`config.mk`:
```
export PLATFORM = asap7
export DESIGN_NAME = packet_streamer_flat
export DESIGN_NICKNAME = d
export VERILOG_FILES = /design/src/rtl/packet_streamer_pkg.sv /design/src/rtl/packet_streamer_if.sv /design/src/rtl/packet_streamer.sv /design/src/flat_wrapper.sv
export SDC_FILE = /design/constraint.sdc
export NUM_CORES = 1
export LEC_CHECK = 0
export ABC_AREA = 1
export BUFFER_PORTS_ARGS = -buffer_cell BUFx2_ASAP7_75t_R
export CAP_MARGIN = 10
export CORE_ASPECT_RATIO = 1.75
export CORE_MARGIN = 2
export CORE_UTILIZATION = 60
export CORNER = WC
export DETAILED_ROUTE_END_ITERATION = 10
export HOLD_SLACK_MARGIN = 5.0
export PLACE_DENSITY = 0.85
export SLEW_MARGIN = 0
export SYNTH_ARGS = -nofsm -noshare
export SYNTH_HDL_FRONTEND = slang
export SYNTH_SLANG_ARGS = --single-unit
```
`constraint.sdc`:
```
# times in ps, capacitances in fF
create_clock -name sysclk -period 895 [get_ports sysclk]
set_input_delay 179 -clock sysclk [delete_from_list [all_inputs] [get_ports sysclk]]
set_output_delay 179 -clock sysclk [all_outputs]
set_load 0.5 [all_outputs]
```
`src/rtl/packet_streamer_pkg.sv`:
```
// Shared types, character constants and the nibble-to-ASCII helper for the
// packet streamer and the command parser's reply path.
package packet_streamer_pkg;

    typedef enum logic [2:0] {
        IDLE,
        NIBBLE,
        CSUM_HI,
        CSUM_LO,
        EOL
    } state_t;

    localparam logic [7:0] ASCII_ZERO = 8'h30;
    localparam logic [7:0] ASCII_A    = 8'h41;
    localparam logic [7:0] EOL_CHAR   = 8'h0D;

    // Uppercase hex digit for a 4-bit value.
    function automatic logic [7:0] hex_ascii(input logic [3:0] nibble);
        if (nibble < 4'd10) begin
            return ASCII_ZERO + {4'h0, nibble};
        end
        return ASCII_A + {4'h0, nibble - 4'd10};
    endfunction

endpackage

```
`src/rtl/packet_streamer_if.sv`:
```
// Valid/ready byte stream between the packet streamer and the byte transmitter.
interface packet_streamer_if;

    logic [7:0] tx_byte;
    logic       tx_valid;
    logic       tx_ready;

    modport master (output tx_byte, output tx_valid, input tx_ready);
    modport slave  (input tx_byte, input tx_valid, output tx_ready);

endinterface

```
`src/rtl/packet_streamer.sv`:
```
// Streams a latched packet as ASCII-hex characters, MSB nibble first, followed
// by a two-character additive checksum and a carriage return.
module packet_streamer
    import packet_streamer_pkg::*;
#(
    parameter int PACKET_SIZE = 256
) (
    input  logic                   sysclk,
    input  logic                   reset,
    input  logic                   enable,
    input  logic [PACKET_SIZE-1:0] packet_data,
    input  logic                   packet_valid,
    output logic                   busy,
    packet_streamer_if.master      tx,
    output logic [7:0]             overrun_count
);

    localparam int NIBBLES     = PACKET_SIZE / 4;
    localparam int NIBBLE_BITS = $clog2(NIBBLES) + 1;

    state_t                 state;
    state_t                 state_next;
    logic [PACKET_SIZE-1:0] shift_reg;
    logic [NIBBLE_BITS-1:0] nibble_count;
    logic [7:0]             checksum;
    logic                   handshake;
    logic                   accept;
    logic                   overrun;

    // NOTE: every signal driven here gets a default first, so no path can
    // leave a value unassigned and infer a latch.
    always_comb begin
        state_next  = state;
        busy        = (state != IDLE);
        tx.tx_valid = (state != IDLE);
        tx.tx_byte  = 8'h00;
        handshake   = (state != IDLE) && tx.tx_ready;
        // A new packet may start on the same cycle the terminator leaves.
        accept      = packet_valid && enable &&
                      ((state == IDLE) || ((state == EOL) && handshake));
        overrun     = packet_valid && enable && !accept;

        case (state)
            IDLE: begin
                if (accept) state_next = NIBBLE;
            end
            NIBBLE: begin
                tx.tx_byte = hex_ascii(shift_reg[PACKET_SIZE-1 -: 4]);
                if (handshake && (nibble_count == NIBBLE_BITS'(1))) begin
                    state_next = CSUM_HI;
                end
            end
            CSUM_HI: begin
                tx.tx_byte = hex_ascii(checksum[7:4]);
                if (handshake) state_next = CSUM_LO;
            end
            CSUM_LO: begin
                tx.tx_byte = hex_ascii(checksum[3:0]);
                if (handshake) state_next = EOL;
            end
            EOL: begin
                tx.tx_byte = EOL_CHAR;
                if (handshake) state_next = accept ? NIBBLE : IDLE;
            end
            default: state_next = IDLE;
        endcase
    end

    // NOTE: sequential state uses non-blocking assignments so every register
    // samples the pre-edge values regardless of statement order.
    always_ff @(posedge sysclk) begin
        if (reset) begin
            state <= IDLE;
        end else begin
            state <= state_next;
        end
    end

    // NOTE: the datapath is left out of reset; it is fully reloaded on every
    // acceptance and is never observed while the FSM sits in IDLE.
    always_ff @(posedge sysclk) begin
        if (accept) begin
            shift_reg    <= packet_data;
            checksum     <= 8'h00;
            nibble_count <= NIBBLE_BITS'(NIBBLES);
        end else if ((state == NIBBLE) && handshake) begin
            shift_reg    <= shift_reg << 4;
            checksum     <= checksum + tx.tx_byte;
            nibble_count <= nibble_count - NIBBLE_BITS'(1);
        end
    end

    always_ff @(posedge sysclk) begin
        if (reset) begin
            overrun_count <= 8'h00;
        end else if (overrun && (overrun_count != 8'hFF)) begin
            overrun_count <= overrun_count + 8'h01;
        end
    end

endmodule

```
`src/flat_wrapper.sv`:
```
// flat-port wrapper written by rule: the top's interface ports become plain ports
module packet_streamer_flat import packet_streamer_pkg::*;
#(
    parameter int PACKET_SIZE = 256
)
  (sysclk, reset, enable, packet_data, packet_valid, busy, overrun_count, tx_tx_byte, tx_tx_valid, tx_tx_ready);
  packet_streamer_if tx_i ();
  input  logic sysclk;
  input  logic reset;
  input  logic enable;
  input  logic [PACKET_SIZE-1:0] packet_data;
  input  logic packet_valid;
  output logic busy;
  output logic [7:0] overrun_count;
  output wire logic [$bits(tx_i.tx_byte)-1:0] tx_tx_byte;
  output wire logic [$bits(tx_i.tx_valid)-1:0] tx_tx_valid;
  input wire logic [$bits(tx_i.tx_ready)-1:0] tx_tx_ready;
  assign tx_tx_byte = tx_i.tx_byte;
  assign tx_tx_valid = tx_i.tx_valid;
  assign tx_i.tx_ready = tx_tx_ready;
  packet_streamer #(.PACKET_SIZE(PACKET_SIZE)) u_core (.sysclk(sysclk), .reset(reset), .enable(enable), .packet_data(packet_data), .packet_valid(packet_valid), .busy(busy), .tx(tx_i), .overrun_count(overrun_count));
endmodule
```
`asap7_excerpts/config.mk`:
```
# Some lines of asap7/config.mk
# A value set with ?= is a default, which the design's own settings replace.
export DONT_USE_CELLS          = *x1p*_ASAP7* *xp*_ASAP7*
export DONT_USE_CELLS          += SDF* ICG*
export PLACE_DENSITY ?= 0.60
export MIN_ROUTING_LAYER       ?= M2
export MIN_CLK_ROUTING_LAYER   ?= M4
export MAX_ROUTING_LAYER       ?= M7
```
`asap7_excerpts/tech.lef`:
```
# Some lines of asap7/lef/asap7_tech_1x_201209.lef
LAYER M1
  TYPE ROUTING ;
  DIRECTION VERTICAL ;
  PITCH 0.036 ;
  WIDTH 0.018 ;
END M1
LAYER M2
  TYPE ROUTING ;
  DIRECTION HORIZONTAL ;
  WIDTH 0.018 ;
  PITCH 0.045 0.036 ;
END M2
LAYER M3
  TYPE ROUTING ;
  DIRECTION VERTICAL ;
  PITCH 0.036 ;
  WIDTH 0.018 ;
END M3
LAYER M4
  TYPE ROUTING ;
  DIRECTION HORIZONTAL ;
  PITCH 0.048 ;
  WIDTH 0.024 ;
END M4
LAYER M5
  TYPE ROUTING ;
  DIRECTION VERTICAL ;
  PITCH 0.048 ;
  WIDTH 0.024 ;
END M5
LAYER M6
  TYPE ROUTING ;
  DIRECTION HORIZONTAL ;
  PITCH 0.064 ;
  WIDTH 0.032 ;
END M6
LAYER M7
  TYPE ROUTING ;
  DIRECTION VERTICAL ;
  PITCH 0.064 ;
  WIDTH 0.032 ;
  TYPE ROUTING ;
  DIRECTION VERTICAL ;
END M7
# Some lines of asap7/lef/asap7sc7p5t_28_R_1x_220121a.lef
SITE asap7sc7p5t
  CLASS CORE ;
  SIZE 0.054 BY 0.270 ;
END asap7sc7p5t
```
`asap7_excerpts/setRC.tcl`:
```
# Some lines of asap7/setRC.tcl
# kohm/um and fF/um, for estimates until the routed wires are extracted.
set_layer_rc -layer M2 -resistance 4.62311E-02 -capacitance 1.84542E-01
set_layer_rc -layer M3 -resistance 3.63251E-02 -capacitance 1.53955E-01
set_layer_rc -layer M4 -resistance 2.03083E-02 -capacitance 1.89434E-01
set_layer_rc -layer M5 -resistance 1.93005E-02 -capacitance 1.71593E-01
set_layer_rc -layer M6 -resistance 1.18619E-02 -capacitance 1.76146E-01
set_layer_rc -layer M7 -resistance 1.25311E-02 -capacitance 1.47030E-01
set_wire_rc -signal -resistance 3.23151E-02 -capacitance 1.73323E-01
set_wire_rc -clock -resistance 5.13971E-02 -capacitance 1.44549E-01
```
`asap7_excerpts/cells.lib`:
```
/* Excerpt of the cell library that the flow read, with its values unchanged. Cells: for some kinds
   of gate, the type with the most instances after synthesis (run 1). It also covers part of the
   worst setup path after layout (run 1). Some of that path's arcs have their delay table, with only
   the index points near the path's slews and loads. The other tables are samples, cut to their
   first index points. Units and nominal conditions, the same in each file, are given once. Other
   cells, attributes and tables are omitted. */
/* asap7/lib/NLDM/asap7sc7p5t_AO_RVT_SS_nldm_211120.lib.gz */
library (asap7sc7p5t_AO_RVT_SS_nldm_211120) {
  delay_model : table_lookup;
  capacitive_load_unit (1,ff);
  leakage_power_unit : "1pW";
  time_unit : "1ps";
  voltage_unit : "1V";
  input_threshold_pct_fall : 50;
  input_threshold_pct_rise : 50;
  nom_temperature : 100;
  nom_voltage : 0.63;
  output_threshold_pct_fall : 50;
  output_threshold_pct_rise : 50;
  slew_lower_threshold_pct_fall : 10;
  slew_lower_threshold_pct_rise : 10;
  slew_upper_threshold_pct_fall : 90;
  slew_upper_threshold_pct_rise : 90;
  operating_conditions (PVT_0P63V_100C) {
    process : 1;
    temperature : 100;
    voltage : 0.63;
  }
  lu_table_template (delay_template_7x7_x1) {
    variable_1 : input_net_transition;
    variable_2 : total_output_net_capacitance;
  }
  power_lut_template (power_template_7x7_x1) {
    variable_1 : input_transition_time;
    variable_2 : total_output_net_capacitance;
  }
  cell (AO221x1_ASAP7_75t_R) {
    area : 0.1458;
    leakage_power () {
      value : 1552.65;
    }
    pin (Y) {
      direction : output;
      function : "(A1 * A2) + (B1 * B2) + (C)";
      max_capacitance : 46.08;
      internal_power () {
        related_pin : "C";
        when : "(!A1 * !A2 * !B1 * !B2)";
        rise_power (power_template_7x7_x1) {
          index_1 ("5, 10, 20");
          index_2 ("0.72, 1.44");
          values ( \
            "0.0803944, 0.0831683", \
            "0.0791177, 0.0819606", \
            "0.0761658, 0.0785536" \
          );
        }
      }
    }
    pin (A1) {
      direction : input;
      capacitance : 0.437155;
      rise_capacitance : 0.434319;
      fall_capacitance : 0.437155;
    }
    pin (A2) {
      direction : input;
      capacitance : 0.404668;
      rise_capacitance : 0.403759;
      fall_capacitance : 0.404668;
    }
    pin (B1) {
      direction : input;
      capacitance : 0.483656;
      rise_capacitance : 0.483545;
      fall_capacitance : 0.483656;
    }
    pin (B2) {
      direction : input;
      capacitance : 0.451061;
      rise_capacitance : 0.451061;
      fall_capacitance : 0.44697;
    }
    pin (C) {
      direction : input;
      capacitance : 0.447895;
      rise_capacitance : 0.443705;
      fall_capacitance : 0.447895;
    }
  }
  cell (AOI21x1_ASAP7_75t_R) {
    area : 0.11664;
    pin (Y) {
      direction : output;
      function : "(!A1 * !B) + (!A2 * !B)";
      max_capacitance : 23.04;
      timing () {
        related_pin : "A2";
        timing_sense : negative_unate;
        timing_type : combinational;
        cell_fall (delay_template_7x7_x1) {
          index_1 ("80, 160");
          index_2 ("0.36, 0.72, 1.44");
          values ( \
            "21.5378, 24.4208, 29.4276", \
            "28.1903, 32.1549, 38.9554" \
          );
        }
      }
    }
    pin (A1) {
      direction : input;
      capacitance : 1.02945;
      rise_capacitance : 1.02081;
      fall_capacitance : 1.02945;
    }
    pin (A2) {
      direction : input;
      capacitance : 0.885352;
      rise_capacitance : 0.885352;
      fall_capacitance : 0.883103;
    }
    pin (B) {
      direction : input;
      capacitance : 1.06635;
      rise_capacitance : 1.06635;
      fall_capacitance : 1.06424;
    }
  }
}
/* asap7/lib/NLDM/asap7sc7p5t_INVBUF_RVT_SS_nldm_220122.lib.gz */
library (asap7sc7p5t_INVBUF_RVT_SS_nldm_211120) {
  lu_table_template (delay_template_7x7_x1) {
    variable_1 : input_net_transition;
    variable_2 : total_output_net_capacitance;
  }
  cell (BUFx2_ASAP7_75t_R) {
    area : 0.0729;
    pin (Y) {
      direction : output;
      function : "A";
      max_capacitance : 92.16;
      timing () {
        related_pin : "A";
        timing_sense : positive_unate;
        timing_type : combinational;
        cell_rise (delay_template_7x7_x1) {
          index_1 ("10, 20, 40");
          index_2 ("1.44, 2.88, 5.76");
          values ( \
            "26.3042, 31.6256, 41.1868", \
            "29.897, 35.1704, 44.8399", \
            "36.702, 41.9959, 51.6744" \
          );
        }
      }
    }
    pin (A) {
      direction : input;
      capacitance : 0.5065;
      rise_capacitance : 0.5065;
      fall_capacitance : 0.506375;
    }
  }
  cell (INVx1_ASAP7_75t_R) {
    area : 0.04374;
    leakage_power () {
      value : 707.158;
    }
    pin (Y) {
      direction : output;
      function : "!A";
      max_capacitance : 46.08;
    }
    pin (A) {
      direction : input;
      capacitance : 0.578766;
      rise_capacitance : 0.578766;
      fall_capacitance : 0.578112;
    }
  }
  cell (INVx4_ASAP7_75t_R) {
    area : 0.08748;
    pin (Y) {
      direction : output;
      function : "!A";
      max_capacitance : 184.32;
      timing () {
        related_pin : "A";
        timing_sense : negative_unate;
        timing_type : combinational;
        cell_fall (delay_template_7x7_x1) {
          index_1 ("80, 160, 320");
          index_2 ("2.88, 5.76, 11.52");
          values ( \
            "23.169, 31.2518, 43.417", \
            "31.1597, 42.3885, 59.3723", \
            "41.7039, 57.6585, 81.3109" \
          );
        }
      }
    }
    pin (A) {
      direction : input;
      capacitance : 2.17094;
      rise_capacitance : 2.17094;
      fall_capacitance : 2.16903;
    }
  }
}
/* asap7/lib/NLDM/asap7sc7p5t_OA_RVT_SS_nldm_211120.lib.gz */
library (asap7sc7p5t_OA_RVT_SS_nldm_211120) {
  lu_table_template (delay_template_7x7_x1) {
    variable_1 : input_net_transition;
    variable_2 : total_output_net_capacitance;
  }
  cell (OAI21x1_ASAP7_75t_R) {
    area : 0.11664;
    pin (Y) {
      direction : output;
      function : "(!A1 * !A2) + (!B)";
      max_capacitance : 46.08;
      timing () {
        related_pin : "A1";
        timing_sense : negative_unate;
        timing_type : combinational;
        cell_rise (delay_template_7x7_x1) {
          index_1 ("10, 20, 40");
          index_2 ("0.72, 1.44, 2.88");
          values ( \
            "16.5229, 21.1769, 30.4519", \
            "19.5484, 24.2141, 33.5061", \
            "24.8917, 30.4295, 39.6214" \
          );
        }
      }
    }
    pin (A1) {
      direction : input;
      capacitance : 1.02824;
      rise_capacitance : 1.02824;
      fall_capacitance : 1.01848;
    }
    pin (A2) {
      direction : input;
      capacitance : 0.874367;
      rise_capacitance : 0.874367;
      fall_capacitance : 0.872499;
    }
    pin (B) {
      direction : input;
      capacitance : 1.16756;
      rise_capacitance : 1.16664;
      fall_capacitance : 1.16756;
    }
  }
}
/* asap7/lib/NLDM/asap7sc7p5t_SEQ_RVT_SS_nldm_220123.lib */
library (asap7sc7p5t_SEQ_RVT_SS_nldm_220123) {
  power_lut_template (passive_power_template_7x1) {
    variable_1 : input_transition_time;
  }
  cell (DFFHQNx1_ASAP7_75t_R) {
    area : 0.2916;
    leakage_power () {
      value : 3148.24;
    }
    pin (QN) {
      direction : output;
      function : "IQN";
      max_capacitance : 46.08;
    }
    pin (CLK) {
      direction : input;
      capacitance : 0.446638;
      rise_capacitance : 0.446567;
      fall_capacitance : 0.446638;
      internal_power () {
        when : "(!D * !QN)";
        fall_power (passive_power_template_7x1) {
          index_1 ("5, 10, 20");
          values ( \
            "0.451302, 0.449199, 0.445102" \
          );
        }
      }
    }
    pin (D) {
      direction : input;
      capacitance : 0.524726;
      rise_capacitance : 0.524726;
      fall_capacitance : 0.518657;
    }
    ff (IQN,IQNN) {
      clocked_on : "CLK";
      next_state : "!D";
    }
  }
}
/* asap7/lib/NLDM/asap7sc7p5t_SIMPLE_RVT_SS_nldm_211120.lib.gz */
library (asap7sc7p5t_SIMPLE_RVT_SS_nldm_211120) {
  lu_table_template (delay_template_7x7_x1) {
    variable_1 : input_net_transition;
    variable_2 : total_output_net_capacitance;
  }
  cell (AND3x1_ASAP7_75t_R) {
    area : 0.08748;
    leakage_power () {
      value : 1507.8;
    }
    pin (Y) {
      direction : output;
      function : "(A * B * C)";
      max_capacitance : 46.08;
    }
    pin (A) {
      direction : input;
      capacitance : 0.548668;
      rise_capacitance : 0.547046;
      fall_capacitance : 0.548668;
    }
    pin (B) {
      direction : input;
      capacitance : 0.511133;
      rise_capacitance : 0.511133;
      fall_capacitance : 0.501984;
    }
    pin (C) {
      direction : input;
      capacitance : 0.510343;
      rise_capacitance : 0.510343;
      fall_capacitance : 0.499426;
    }
  }
  cell (NAND2x1_ASAP7_75t_R) {
    area : 0.08748;
    pin (Y) {
      direction : output;
      function : "(!A) + (!B)";
      max_capacitance : 46.08;
      timing () {
        related_pin : "A";
        timing_sense : negative_unate;
        timing_type : combinational;
        cell_rise (delay_template_7x7_x1) {
          index_1 ("10, 20, 40, 80");
          index_2 ("0.72, 1.44");
          values ( \
            "16.7544, 21.5823", \
            "20.3222, 25.1208", \
            "27.0473, 32.5429", \
            "36.5192, 44.0199" \
          );
        }
      }
    }
    pin (A) {
      direction : input;
      capacitance : 0.924899;
      rise_capacitance : 0.924899;
      fall_capacitance : 0.89242;
    }
    pin (B) {
      direction : input;
      capacitance : 0.924444;
      rise_capacitance : 0.924352;
      fall_capacitance : 0.924444;
    }
  }
  cell (NOR3x1_ASAP7_75t_R) {
    area : 0.16038;
    pin (Y) {
      direction : output;
      function : "(!A * !B * !C)";
      max_capacitance : 46.08;
      timing () {
        related_pin : "A";
        timing_sense : negative_unate;
        timing_type : combinational;
        cell_rise (delay_template_7x7_x1) {
          index_1 ("10, 20, 40");
          index_2 ("2.88, 5.76, 11.52");
          values ( \
            "29.2437, 47.8901, 84.7183", \
            "31.8136, 50.4361, 87.2315", \
            "37.4939, 56.0092, 92.7643" \
          );
        }
      }
    }
    pin (A) {
      direction : input;
      capacitance : 1.23665;
      rise_capacitance : 1.23665;
      fall_capacitance : 1.23195;
    }
    pin (B) {
      direction : input;
      capacitance : 1.19875;
      rise_capacitance : 1.16281;
      fall_capacitance : 1.19875;
    }
    pin (C) {
      direction : input;
      capacitance : 1.15363;
      rise_capacitance : 1.11065;
      fall_capacitance : 1.15363;
    }
  }
}
```
Word level (Yosys, flattened, before mapping)
Cells that the tools add are included.

word-level totals
  logic and storage cells = 67
  output and inout port bits = 18
  bits in registers = 282
  input port bits = 261

operators by class
  add/subtract/negate cells = 12
  multiplexer cells = 22
  equality and inequality tests = 11
  $lt $le $gt $ge = 3
  reductions and logical operators = 14

operators by type and width
  operator                                                               count
  256-bit two-way mux                                                    2
  8-bit two-way mux                                                      6
  8-bit case mux with 4 select lines                                     1
  7-bit by 4-bit adder with 8-bit output, first input constant           3
  6-bit by 4-bit adder with 7-bit output, first input constant           3
  3-bit two-way mux                                                      5
  3-bit case mux with 5 select lines                                     1
  4-bit less-than comparator, second input constant                      3
  4-bit subtractor, second input constant                                3
  2-bit by 1-bit != test with 1-bit output, second input constant        5
  8-bit by 1-bit adder with 8-bit output, second input constant          1
  8-bit adder                                                            1
  1-bit logical AND                                                      8
  8-bit != test, second input constant                                   1
  7-bit by 1-bit equality test with 1-bit output, second input constant  1
  1-bit two-way mux                                                      7
  7-bit by 1-bit subtractor with 7-bit output, second input constant     1
  3-bit by 2-bit equality test with 1-bit output, second input constant  2
  5-bit AND reduction                                                    1
  3-bit by 1-bit equality test with 1-bit output, second input constant  1
  3-bit equality test, second input constant                             1
  3-bit zero test                                                        1
  3-bit nonzero test                                                     1
  2-bit nonzero test                                                     1
  2 further kinds                                                        2

Depth between registers and ports, before layout
Gate-level depths: netlist (run 1).

  depth after elaboration = 8
  gate-level depth with buffers = 14
  mapped depth without buffers = 13

Least setup slack after synthesis (run 1)
OpenSTA, ideal clock, no wires.

  kind = register to register
  from = register u_core.state[0]
  to = register u_core.checksum[2]
  slack = 364.0 ps
  path buffers = 1
  data arrival time = 503.4 ps
  clock period less this slack = 531.0 ps
  required time = 867.4 ps
  setup time = 27.6 ps
  cell stages (with the launch flop) = 13
  cell sequence = DFFHQNx1 > INVx4 > NAND3x2 > INVx3 > OAI21x1 > OAI21x1 > OAI21x1 > INVx1 > FAx1 > INVx1 > XOR2x2 > AO32x1 > BUFx2

between the ends
  cells in the longest elaborated chain, start to end = 5
  elaborated cells on any way between the ends = 13
  classes of those cells = add/sub: 1; eq/ne: 4; mux: 1; reduce/logical: 7

RTL lines
  element                                              line                   RTL
  from (decl)                                          packet_streamer.sv:21  state_t state;
  from (signal assigned)                               packet_streamer.sv:75  state <= state_next;
  branches (longest 5 deep; another with 8-bit adder)  --
  to (signal assigned)                                 packet_streamer.sv:88  checksum <= checksum + tx.tx_byte;
  to (decl)                                            packet_streamer.sv:25  logic [7:0] checksum;

Several ways; the timed one is not identified.
A chain may end at the register's enable or synchronous reset.

Worst setup path in the final report (run 1)
  from = register u_core.state[2]
  to = output tx_tx_byte[0]

between the ends
  cells in the longest elaborated chain, start to end = 2
  elaborated cells on any way between the ends = 5
  classes of those cells = eq/ne: 4; mux: 1

RTL lines
  element                                      line                   RTL
  3-bit equality test (tied with other cells)  packet_streamer.sv:43  case (state)
  8-bit case mux with 4 select lines (*)       packet_streamer.sv:43
  to (decl)                                    flat_wrapper.sv:15     output wire logic [$bits(tx_i.tx_byte)-1:0] tx_tx_byte;

Mark *: on every way between the ends. The rest lies on a longest branch, timed or not.

Use of the excerpt's cells after synthesis (run 1)
instances and area
  cell              count  area of all instances (µm²)
  INVx1             296    12.947
  DFFHQNx1          282    82.231
  AND3x1            261    22.832
  AO221x1           251    36.596
  BUFx2             124    9.040
  NAND2x1           36     3.149
  AOI21x1           21     2.449
  OAI21x1           19     2.216
  NOR3x1            3      0.481
  INVx4             2      0.175
  other types (28)  125    14.376
  all cells         1,420  186.493

Cell delays on the worst setup path of the routed design (run 1)
Extracted parasitics: loads include the wires, and delays are computed at the effective capacitance, not at the whole load.

start of the path
  kind = register to output
  clock arrival at the launching flip-flop = 117.0 ps

arcs
  cell      pins       edge in and out  wire delay to the input (ps)  slew at the input (ps)  fanout  output load (fF)  arc delay (ps)  output arrival (ps)
  DFFHQNx1  CLK -> QN  rise -> rise     0.0                           23.8                    7       10.58             148.2           265.2
  INVx4     A -> Y     rise -> fall     0.2                           169.9                   3       2.75              31.3            296.7
  NOR3x1    A -> Y     fall -> rise     0.1                           37.4                    7       8.32              71.0            367.8
  AOI21x1   A2 -> Y    rise -> fall     1.4                           141.3                   1       1.10              33.7            402.9
  OAI21x1   A1 -> Y    fall -> rise     0.1                           38.3                    2       1.96              33.2            436.1
  INVx1     A -> Y     rise -> fall     0.1                           43.3                    1       0.91              20.0            456.3
  NAND2x1   A -> Y     fall -> rise     0.0                           20.2                    2       1.37              24.7            481.0
  BUFx2     A -> Y     rise -> rise     0.1                           30.5                    1       1.06              32.0            513.2

at the end point
  data arrival time = 513.3 ps
  required time = 716.0 ps
  slack = 202.7 ps

==> results of run 1 <==
[routing by layer]
metal  vias to the layer above  GRT usage (%)  share of wire, %  routed length (um)
M7                           -              0                 0                   0
M6                           0              0                 0                   0
M5                           2           4.84               7.4                 318
M4                         173           4.04                15                 660
M3                        1216           19.2                44                1860
M2                        7145           22.7                34                1430
M1                        5308              -                 -                   -
[through the flow]
| step | total power (uW) | setup slack, ps | std cells | cell area [um2] |
|---|---|---|---|---|
| 2_1_floorplan | 1130 | 364 | 1420 | 186 |
| 6_report | 1360 | 203 | 1775 | 208 |
| 5_1_grt | 1400 | 180 | 1775 | 208 |
| 3_5_place_dp | 1180 | 268 | 1752 | 203 |
| 3_3_place_gp | 1160 | 276 | 1752 | 203 |
| 4_1_cts | 1360 | 201 | 1775 | 208 |
[layout make-up]
type                            instances  share of cell area [%]
Tap cell                              170                    2.38
Tie cell                                1                  0.0210
Clock inverter                          1                  0.0350
Multi-Input combinational cell        703                    38.7
Inverter                              304                    6.48
Clock buffer                           22                    2.53
Timing Repair Buffer                  292                    10.4
Sequential cell                       282                    39.4
[report_power, final]
part           total (uW)  switching [uW]  internal (uW)
logic                 564             323            240
registers             605            50.7            554
clock network         188            93.1           95.0
total                1360             467            888
[layout by cell type (no fill, tap or decap), types with 2 or more instances in the layout]
cell type and n:
INVx4 2, OAI21x1 19, BUFx6f 2, OR2x2 3, BUFx3 2, AO32x1 6
BUFx16f 12, NOR3x1 3, NAND3x2 2, XOR2x2 3, BUFx10 2, NAND2x2 10
AND3x1 261, OA211x2 3, OA21x2 15, BUFx5 5, DFFHQNx1 282, NOR2x1 19
AO21x1 12, AND2x2 15, AO221x1 251, BUFx8 3, AOI211x1 2, INVx2 4
BUFx2 285, NOR2x2 5, NAND3x1 5, AND4x1 2, INVx1 296, AND2x4 4
AOI21x1 21, INVx3 3, BUFx4f 3, NAND2x1 36
[how the worst max path moves through the flow]
stage,from,endpoint,slack (ps),depth (start not counted)
final,u_core.state[2],tx_tx_byte[0],203,7
after detailed placement,u_core.state[2],u_core.shift_reg[58],268,6
after floorplan,u_core.state[0],u_core.checksum[2],364,12
after global placement,tx_tx_ready,u_core.shift_reg[100],276,6
after global routing,u_core.state[2],tx_tx_byte[6],180,6
after CTS,u_core.state[2],tx_tx_byte[6],201,6
[logic make-up (layout without fill, tap and decap cells)]
logic type	after synthesis	count (layout)	synth area share, %
buf+inv	434	619	12.6
fa+ha+maj	2	2	0.180
xor+xnor	4	4	0.352
other cells	1	1	0.0235
flops	282	282	44.1
simple gates	367	367	18.4
compound gates	330	330	24.4
==> reports/qor.yml, run 1 <==
tightestPinTransition_ps: 265
synthTopCellsByArea: "DFFHQNx1 44%, AO221x1 20%, AND3x1 12%"
ant_nets: 0
syn_area_per_cell_um2: 0.131
clock_latency_ps: 118
period_share_pct: 77.4
viasPerCell: 7.80
row_count: 85
cts_hold_buf: 0
grt-ovfl-total: 0
setup_viol: 0
finalHoldViolCount: 0
cpMaxStageDelayCell: "DFFHQNx1"
drv_slew: 0
r2r_start: "u_core.state[2]"
cp_num_buf_inv: 3
place_congestion: 0.566
largest_reg_flops: 256
routed_wl_um: 4280
r2r.worst_path.cells: 5
cts_buffers: 15
drt_iter0_drc: 753
grt_max_degree: 131
multi_input_area_um2: 80.7
drc_errors: 0
synth_seq_cells: 282
nets: 1861
seq_area_frac_synth_pct: 44.1
required_ps: 716
io_pins: 279
die_w_um: 17.3
dr.pass1.iters: 5
relSlewSlack_pct: 17.3
ys_warn_count: 1
post-cts-setup-buffers: 0
synth_fp_nets: 1682
cts_tree: "built"
critPathKind: "reg -> out"
netlist_top_cells_count: "296 x INVx1, 282 x DFFHQNx1, 261 x AND3x1"
clk_pin_slew_ps: 24
finalSetupTns_ps: 0
fp.dieH_um: 27.3
io_buffers: 277
ff2ff_setup_slack_ps: 246
peakVddDrop_mv: 2.06
rsz0062_at_grt: "no"
track_usage_pct: 10.3
via_count: 13800
powerDensity_nw_per_um2: 6510
cap_violations: 0
syn_inst: 1420
critPathArrivalTime_ps: 513
numClockSinks: 282
crit_chain: "INVx4 -> NOR3x1 -> AOI21x1 -> OAI21x1 -> INVx1 -> NAND2x1 -> BUFx2"
coreArea_um2: 304
seq_area_um2: 82.2
ys_types: 38
period_needed_ps: 692
fin_util_pct: 68.7
status: "complete, no violations"
wl_per_cell_um: 2.41
nFillCells: 1466
dp_hpwl_um: 3140
fin_skew_ps: 11.3
cp_max_fo: 7
yosysMostFrequentCell: "INVx1"
critPathMaxStageDelay_ps: 148
cts_root_buf: "BUFx8"
hold_class: "reg -> reg"
hold_depth: 1
cts_resized: 0
hold_start: "u_core.overrun_count[3]"
whs_endpoint: "u_core.overrun_count[3]"
grt_pass1_vias: 12500
ys.flop_type: "DFFHQNx1"
yosysTopAreaCell: "DFFHQNx1"
grt_pass1_wl_um: 6450
cp_top_family: "flip-flops"
hold_slack_ps: 80.8
final_layout_size_suffix_gt1_share_pct: 24.0
clockBufferDepth: 3
startpoint_type: "flop"
start_util_pct: 61.4
netlist.area_leader.share_pct: 44.1
crit_path_end_kind: "primary output"
synthToLayoutAreaGrowth_pct: 11.8
n_antenna_cell: 0
p_leak_uw: 2.22
die_area_um2: 473
synth-async-reset-ratio_pct: 0
htreeDepth: 1
syn-cell-area_um2: 186
fmaxAchievable_mhz: 1440
r2r_end: "u_core.shift_reg[79]"
No activity file was read; power rests on OpenSTA's default activity.
==> run 2, diff against run 1 <==
--- a/config.mk
+++ b/config.mk
@@ -5,16 +5,16 @@
 export SDC_FILE = /design/constraint.sdc
 export NUM_CORES = 1
 export LEC_CHECK = 0
-export ABC_AREA = 1
+export ABC_AREA = 0
 export BUFFER_PORTS_ARGS = -buffer_cell BUFx2_ASAP7_75t_R
 export CAP_MARGIN = 10
 export CORE_ASPECT_RATIO = 1.75
 export CORE_MARGIN = 2
-export CORE_UTILIZATION = 60
+export CORE_UTILIZATION = 56
 export CORNER = WC
 export DETAILED_ROUTE_END_ITERATION = 10
 export HOLD_SLACK_MARGIN = 5.0
-export PLACE_DENSITY = 0.85
+export PLACE_DENSITY = 0.81
 export SLEW_MARGIN = 0
 export SYNTH_ARGS = -nofsm -noshare
 export SYNTH_HDL_FRONTEND = slang
==> constraint.sdc (replaced) <==
# times in ps, capacitances in fF
create_clock -name sysclk -period 690 [get_ports sysclk]
set_input_delay 138 -clock sysclk [delete_from_list [all_inputs] [get_ports sysclk]]
set_output_delay 138 -clock sysclk [all_outputs]
set_load 0.5 [all_outputs]
==> reports/qor.yml, run 2 <==
cp_max_fo: 9  # was 7
dr_wl_m3_um: 1770  # was 1860 um
cts_root_buf: "BUFx8"  # unchanged
netlist_top_cells_count: "282 x DFFHQNx1, 281 x INVx1, 260 x AO21x1"  # was 296 x INVx1, 282 x DFFHQNx1, 261 x AND3x1
dp_hpwl_um: 2950  # was 3140 um
cts_hold_buf: 0  # unchanged
io_buffers: 277  # unchanged
relSlewSlack_pct: 14.4  # was 17.3%
r2r_end: "u_core.checksum[6]"  # was u_core.shift_reg[79]
switchingPower_uw: 504  # was 467 uW
final_common_cell: "BUFx2"  # was INVx1
drc_errors: 0  # unchanged
seq_area_frac_synth_pct: 47.1  # was 44.1%
layout_common_cells: "293 x BUFx2, 281 x INVx1, 281 x DFFHQNx1, 260 x AO21x1, 248 x AO32x1"  # was 296 x INVx1, 285 x BUFx2, 282 x DFFHQNx1, 261 x AND3x1, 251 x AO221x1
grt_max_degree: 105  # was 131
r2r.worst_path.cells: 12  # was 5
viasPerCell: 7.78  # was 7.80
io_pins: 279  # unchanged
netlist.area_leader.share_pct: 47.1  # was 44.1%
track_usage_pct: 9.85  # was 10.3%
setup_viol: 0  # unchanged
final_layout_size_suffix_gt1_share_pct: 25.8  # was 24.0%
fp.dieH_um: 27.4  # was 27.3 um
critPathLaunch: "u_core.state[0]"  # was u_core.state[2]
ant_nets: 0  # unchanged
clkPwrFrac_pct: 16.5  # was 13.9%
finalHoldViolCount: 0  # unchanged
power.share.switching_pct: 30.5  # was 34.4%
grt_pass1_wl_um: 6260  # was 6450 um
ys_types: 40  # was 38
synth_seq_cells: 282  # unchanged
start_util_pct: 57.3  # was 61.4%
fin_util_pct: 65.7  # was 68.7%
fin_skew_ps: 11.0  # was 11.3 ps
critPathKind: "reg -> reg"  # was reg -> out
row_count: 85  # unchanged
syn-cell-area_um2: 175  # was 186 um2
synth-async-reset-ratio_pct: 0  # unchanged
crit_end: "u_core.checksum[6]"  # was tx_tx_byte[0]
coreArea_um2: 305  # was 304 um2
internal_power_uw: 1150  # was 888 uW
yosysMostFrequentCell: "DFFHQNx1"  # was INVx1
powerDensity_nw_per_um2: 8260  # was 6510 nW/um2
cts_tree: "built"  # unchanged
nFillCells: 1569  # was 1,466
via_count: 13600  # was 13,800
htreeDepth: 1  # unchanged
ff2ff_setup_slack_ps: 25  # was 246 ps
numClockSinks: 282  # unchanged
cts_buffers: 15  # unchanged
clock_latency_ps: 120  # was 118 ps
crit_path_end_kind: "flop"  # was primary output
period_needed_ps: 665
startpoint_type: "flop"  # unchanged
grt_pass1_vias: 12200  # was 12,500
peakVddDrop_mv: 2.86  # was 2.06 mV
wl_per_cell_um: 2.37  # was 2.41 um
ys_warn_count: 1  # unchanged
power_frac_seq_pct: 46.8  # was 44.6%
yosysTopAreaCell: "DFFHQNx1"  # unchanged
dr.pass1.iters: 4  # was 5
r2r_start: "u_core.state[0]"  # was u_core.state[2]
fmaxAchievable_mhz: 1500
p_comb_share_pct: 36.7  # was 41.6%
synthToLayoutAreaGrowth_pct: 14.6  # was 11.8%
clockBufferDepth: 3  # unchanged
critPathArrivalTime_ps: 778  # was 513 ps
grt-ovfl-total: 0  # unchanged
p_leak_uw: 2.27  # was 2.22 uW
ys.flop_type: "DFFHQNx1"  # unchanged
clk_pin_slew_ps: 24  # about the same
period_share_pct: 96.4
syn_area_per_cell_um2: 0.127  # was 0.131 um2
wl_m2_um: 1430  # about the same
n_antenna_cell: 0  # unchanged
status: "complete, no violations"  # unchanged
finalSetupTns_ps: 0  # unchanged
seq_area_um2: 82.2  # about the same
drt_iter0_drc: 537  # was 753
die_w_um: 17.4  # was 17.3 um
routed_wl_um: 4140  # was 4280 um
cap_violations: 0  # unchanged
required_ps: 803  # was 716 ps
hold_class: "in -> reg"  # was reg -> reg
synthTopCellsByArea: "DFFHQNx1 47%, AO32x1 17%, AO21x1 13%"  # was DFFHQNx1 44%, AO221x1 20%, AND3x1 12%
syn_inst: 1370  # was 1,420
nets: 1833  # was 1,861
largest_reg_flops: 256  # unchanged
place_congestion: 0.576  # was 0.566
synth_fp_nets: 1632  # was 1,682
drv_slew: 0  # unchanged
m4_length_um: 603  # was 660 um
die_area_um2: 475  # was 473 um2
finalPower_uw: 1650  # was 1360 uW
multi_input_area_um2: 70.5  # was 80.7 um2
tightestPinTransition_ps: 274  # was 265 ps
## run 2: changes by cell type after synthesis, sizes merged, moves of 20 or more
cell | previous run | this run
AND3 | 262 | 22
INV | 304 | 284
NAND2 | 46 | 22
AO221 | 251 | 5
AO32 | 6 | 248
AO21 | 12 | 261
## run 2: cells by family (layout without fill, tap and decap cells)
logic type,count (synthesis),in the layout,synth area share (%)
buffers and inverters,410,619,12.5
other,1,1,0.0250
XOR/XNOR,12,12,1.10
AND/OR/NAND/NOR,95,95,4.98
AO/OA/AOI/OAI,567,567,34.0
adder cells (fa/ha/maj),3,3,0.267
flip-flops,282,282,47.1
## run 2: worst min path at each step
stage | startpoint | end | slack, ps | cells after the start
after global placement | u_core.shift_reg[231] | u_core.shift_reg[235] | 84 | 1
after global routing | reset | u_core.state[0] | 34 | 2
final | reset | u_core.state[0] | 39 | 2
after CTS | reset | u_core.state[0] | 37 | 2
after floorplan | u_core.shift_reg[231] | u_core.shift_reg[235] | 79 | 1
after detailed placement | u_core.shift_reg[231] | u_core.shift_reg[235] | 82 | 1
## run 2: timing repair
item / CTS / global route
gates resized for setup: 0 / 1
setup buffers: 0 / 2
endpoints found under the setup margin: 0 / 1
endpoints found under the hold margin: 0 / 0
## run 2: worst max-delay path, stage by stage, from the launching register on
cell and delay [ps]:
DFFHQNx2 128, INVx2 31, AND3x1 51, AOI22x1 23, OA211x2 67, NOR2x1 25
FAx1 45, OR2x2 52, OA31x2 38, OA211x2 61, OR4x1 68, AND4x1 32
AO21x2 37
## run 2: area by class of cell
cell class              count  area share [%]
inverters                 284            6.23
multi-input cells         677            35.2
clock inverters             4           0.342
tie cells                   1          0.0218
well taps                 170            2.48
repair buffers            310            11.7
clock buffers              21            2.92
flip-flops and latches    282            41.1
## run 2: per-layer routing
metal,track usage (%),vias to the layer above,part of all wire (%)
M7,0.0581,-,0.048
M2,22.0,7002,35
M5,5.18,4,7.8
M6,0.0520,2,0.048
M3,17.4,1131,43
M4,4.08,190,15
M1,-,5275,-
## run 2: metrics by stage
step	hold WS [ps]	std cells	setup WS, ps	instance area [um2]
final	39.2	1749	24.9	200
after global routing	33.7	1749	-0.0263	200
after CTS	36.6	1747	22.8	200
after detailed placement	81.5	1722	26.3	193
after global placement	83.7	1722	40.4	193
after floorplan	79.0	1370	48.3	175
## run 2: power groups by stage
stage / Sequential (uW) / Clock, uW / Combinational [uW]
global route: 782 / 286 / 639
finish: 773 / 273 / 607
CTS: 775 / 275 / 601
floorplan: 781 / 0 / 533
global placement: 787 / 0 / 589
detailed placement: 789 / 0 / 597
==> run 3, diff against run 2 <==
--- a/config.mk
+++ b/config.mk
@@ -9,7 +9,7 @@
 export BUFFER_PORTS_ARGS = -buffer_cell BUFx2_ASAP7_75t_R
 export CAP_MARGIN = 10
 export CORE_ASPECT_RATIO = 1.75
-export CORE_MARGIN = 2
+export CORE_MARGIN = 0.75
 export CORE_UTILIZATION = 56
 export CORNER = WC
 export DETAILED_ROUTE_END_ITERATION = 10
==> reports/qor.yml, run 3 (same netlist as run 2, synthesis figures left out) <==
fp.dieH_um: 24.9  # was 27.4 um
wl_per_cell_um: 2.15  # was 2.37 um
crit_chain: "INVx2 -> OR3x1 -> AO21x1 -> AND3x1 -> INVx1 -> FAx1 -> OR2x2 -> OA31x2 -> OA211x2 -> OR4x1 -> AND4x1 -> AO21x2"  # was INVx2 -> AND3x1 -> AOI22x1 -> OA211x2 -> NOR2x1 -> FAx1 -> OR2x2 -> OA31x2 -> OA211x2 -> OR4x1 -> AND4x1 -> AO21x2
clk_pin_slew_ps: 25  # was 24 ps
cts_resized: 0  # unchanged
drv_slew: 0  # unchanged
hold_class: "in -> reg"  # unchanged
peakVddDrop_mv: 3.00  # was 2.86 mV
status: "complete, no violations"  # unchanged
setup_viol: 0  # unchanged
io_pins: 279  # unchanged
ant_nets: 0  # unchanged
synthToLayoutAreaGrowth_pct: 14.0  # was 14.6%
cts_root_buf: "BUFx8"  # unchanged
start_util_pct: 56.4  # was 57.3%
drc_errors: 0  # unchanged
cts_hold_buf: 0  # unchanged
layout_common_cells: "299 x BUFx2, 282 x DFFHQNx1, 281 x INVx1, 260 x AO21x1, 248 x AO32x1"  # was 293 x BUFx2, 281 x INVx1, 281 x DFFHQNx1, 260 x AO21x1, 248 x AO32x1
cp_top_family: "simple AND/OR/NAND/NOR gates"  # unchanged
fmaxAchievable_mhz: 1510  # was 1500 MHz
critPathMaxStageDelay_ps: 130  # was 128 ps
finalHoldViolCount: 0  # unchanged
startpoint_type: "flop"  # unchanged
routed_wl_um: 3760  # was 4140 um
die_area_um2: 369  # was 475 um2
period_share_pct: 96.0  # was 96.4%
grt_pass1_vias: 12500  # was 12,200
required_ps: 806  # was 803 ps
nets: 1833  # unchanged
grt-ovfl-total: 0  # unchanged
viasPerCell: 7.71  # was 7.78
grt_pass1_wl_um: 5910  # was 6260 um
final_layout_size_suffix_gt1_share_pct: 25.7  # was 25.8%
post-cts-setup-buffers: 0  # unchanged
via_count: 13500  # was 13,600
crit_path_end_kind: "flop"  # unchanged
die_w_um: 14.9  # was 17.4 um
final_common_cell: "BUFx2"  # unchanged
htreeDepth: 1  # unchanged
rsz0062_at_grt: "no"
cp_num_buf_inv: 2  # was 1
cp_max_fo: 9  # unchanged
numClockSinks: 282  # unchanged
hold_slack_ps: 40.4  # was 39.2 ps
tightestPinTransition_ps: 260  # was 274 ps
drt_iter0_drc: 733  # was 537
place_congestion: 0.571  # was 0.576
dp_hpwl_um: 2590  # was 2950 um
largest_reg_flops: 256  # unchanged
multi_input_area_um2: 70.5  # unchanged
clockBufferDepth: 3  # unchanged
fin_skew_ps: 11.3  # was 11.0 ps
track_usage_pct: 11.9  # was 9.85%
critPathKind: "reg -> reg"  # unchanged
p_leak_uw: 2.24  # was 2.27 uW
n_antenna_cell: 0  # unchanged
finalSetupTns_ps: 0  # unchanged
cts_tree: "built"  # unchanged
powerDensity_nw_per_um2: 8130  # was 8260 nW/um2
cts_buffers: 15  # unchanged
dr.pass1.iters: 5  # was 4
clock_latency_ps: 118  # was 120 ps
grt_max_degree: 101  # was 105
row_count: 86  # was 85
finalPower_uw: 1620  # was 1650 uW
relSlewSlack_pct: 18.8  # was 14.4%
period_needed_ps: 663  # was 665 ps
nFillCells: 1596  # was 1,569
seq_area_um2: 82.2  # about the same
cap_violations: 0  # unchanged
coreArea_um2: 310  # was 305 um2
cpMaxStageDelayCell: "DFFHQNx1"  # was DFFHQNx2
io_buffers: 277  # unchanged
critPathArrivalTime_ps: 779  # was 778 ps
## run 3: worst register-to-register path, delay by kind of cell (launching register included)
family,cells,stage delay [ps]
AND/OR/NAND/NOR,5,249
AO/OA/AOI/OAI,4,178
adder cells (fa/ha/maj),1,36
flip-flops,1,130
buffers and inverters,2,70
## run 3: path summary, 6_finish.rpt
check                         from               endpoint  cells past startpoint  slack, ps
min                          reset        u_core.state[0]                      2         40
max reg2reg        u_core.state[1]     u_core.checksum[6]                     12         27
max                u_core.state[1]     u_core.checksum[6]                     12         27
min reg2reg  u_core.shift_reg[231]  u_core.shift_reg[235]                      1         84
## run 3: where the power goes
part | total [uW] | leakage [uW] | switching [uW] | internal (uW)
combinational | 603 | 1.30 | 315 | 287
sequential | 775 | 0.832 | 58.7 | 716
clock | 241 | 0.109 | 123 | 119
## run 3: cell type report
cell class | instances | area share, %
clock inverter | 2 | 0.212
timing repair buffer | 310 | 11.7
inverter | 284 | 6.26
sequential | 282 | 41.3
clock buffer | 22 | 2.54
tie | 1 | 0.0220
tap | 172 | 2.52
multi-input combinational | 677 | 35.4
## run 3: per-stage QoR
step | setup slack [ps] | std cells | util [%] | instance area, um2
5_1_grt | 11.6 | 1750 | 64.3 | 199
2_1_floorplan | 48.3 | 1370 | - | 175
4_1_cts | 34.0 | 1750 | 64.3 | 199
3_5_place_dp | 33.8 | 1726 | 62.5 | 194
3_3_place_gp | 44.3 | 1726 | 62.5 | 194
6_report | 27.3 | 1750 | 64.3 | 199
## run 3: layer usage
| layer | wire (um) | track usage [%] | up-vias |
|---|---|---|---|
| M2 | 1280 | 26.4 | 6923 |
| M3 | 1780 | 23.5 | 1129 |
| M1 | - | - | 5273 |
| M5 | 212 | 4.46 | 4 |
| M6 | 1 | 0 | 0 |
| M7 | 0 | 0 | - |
| M4 | 494 | 3.70 | 171 |
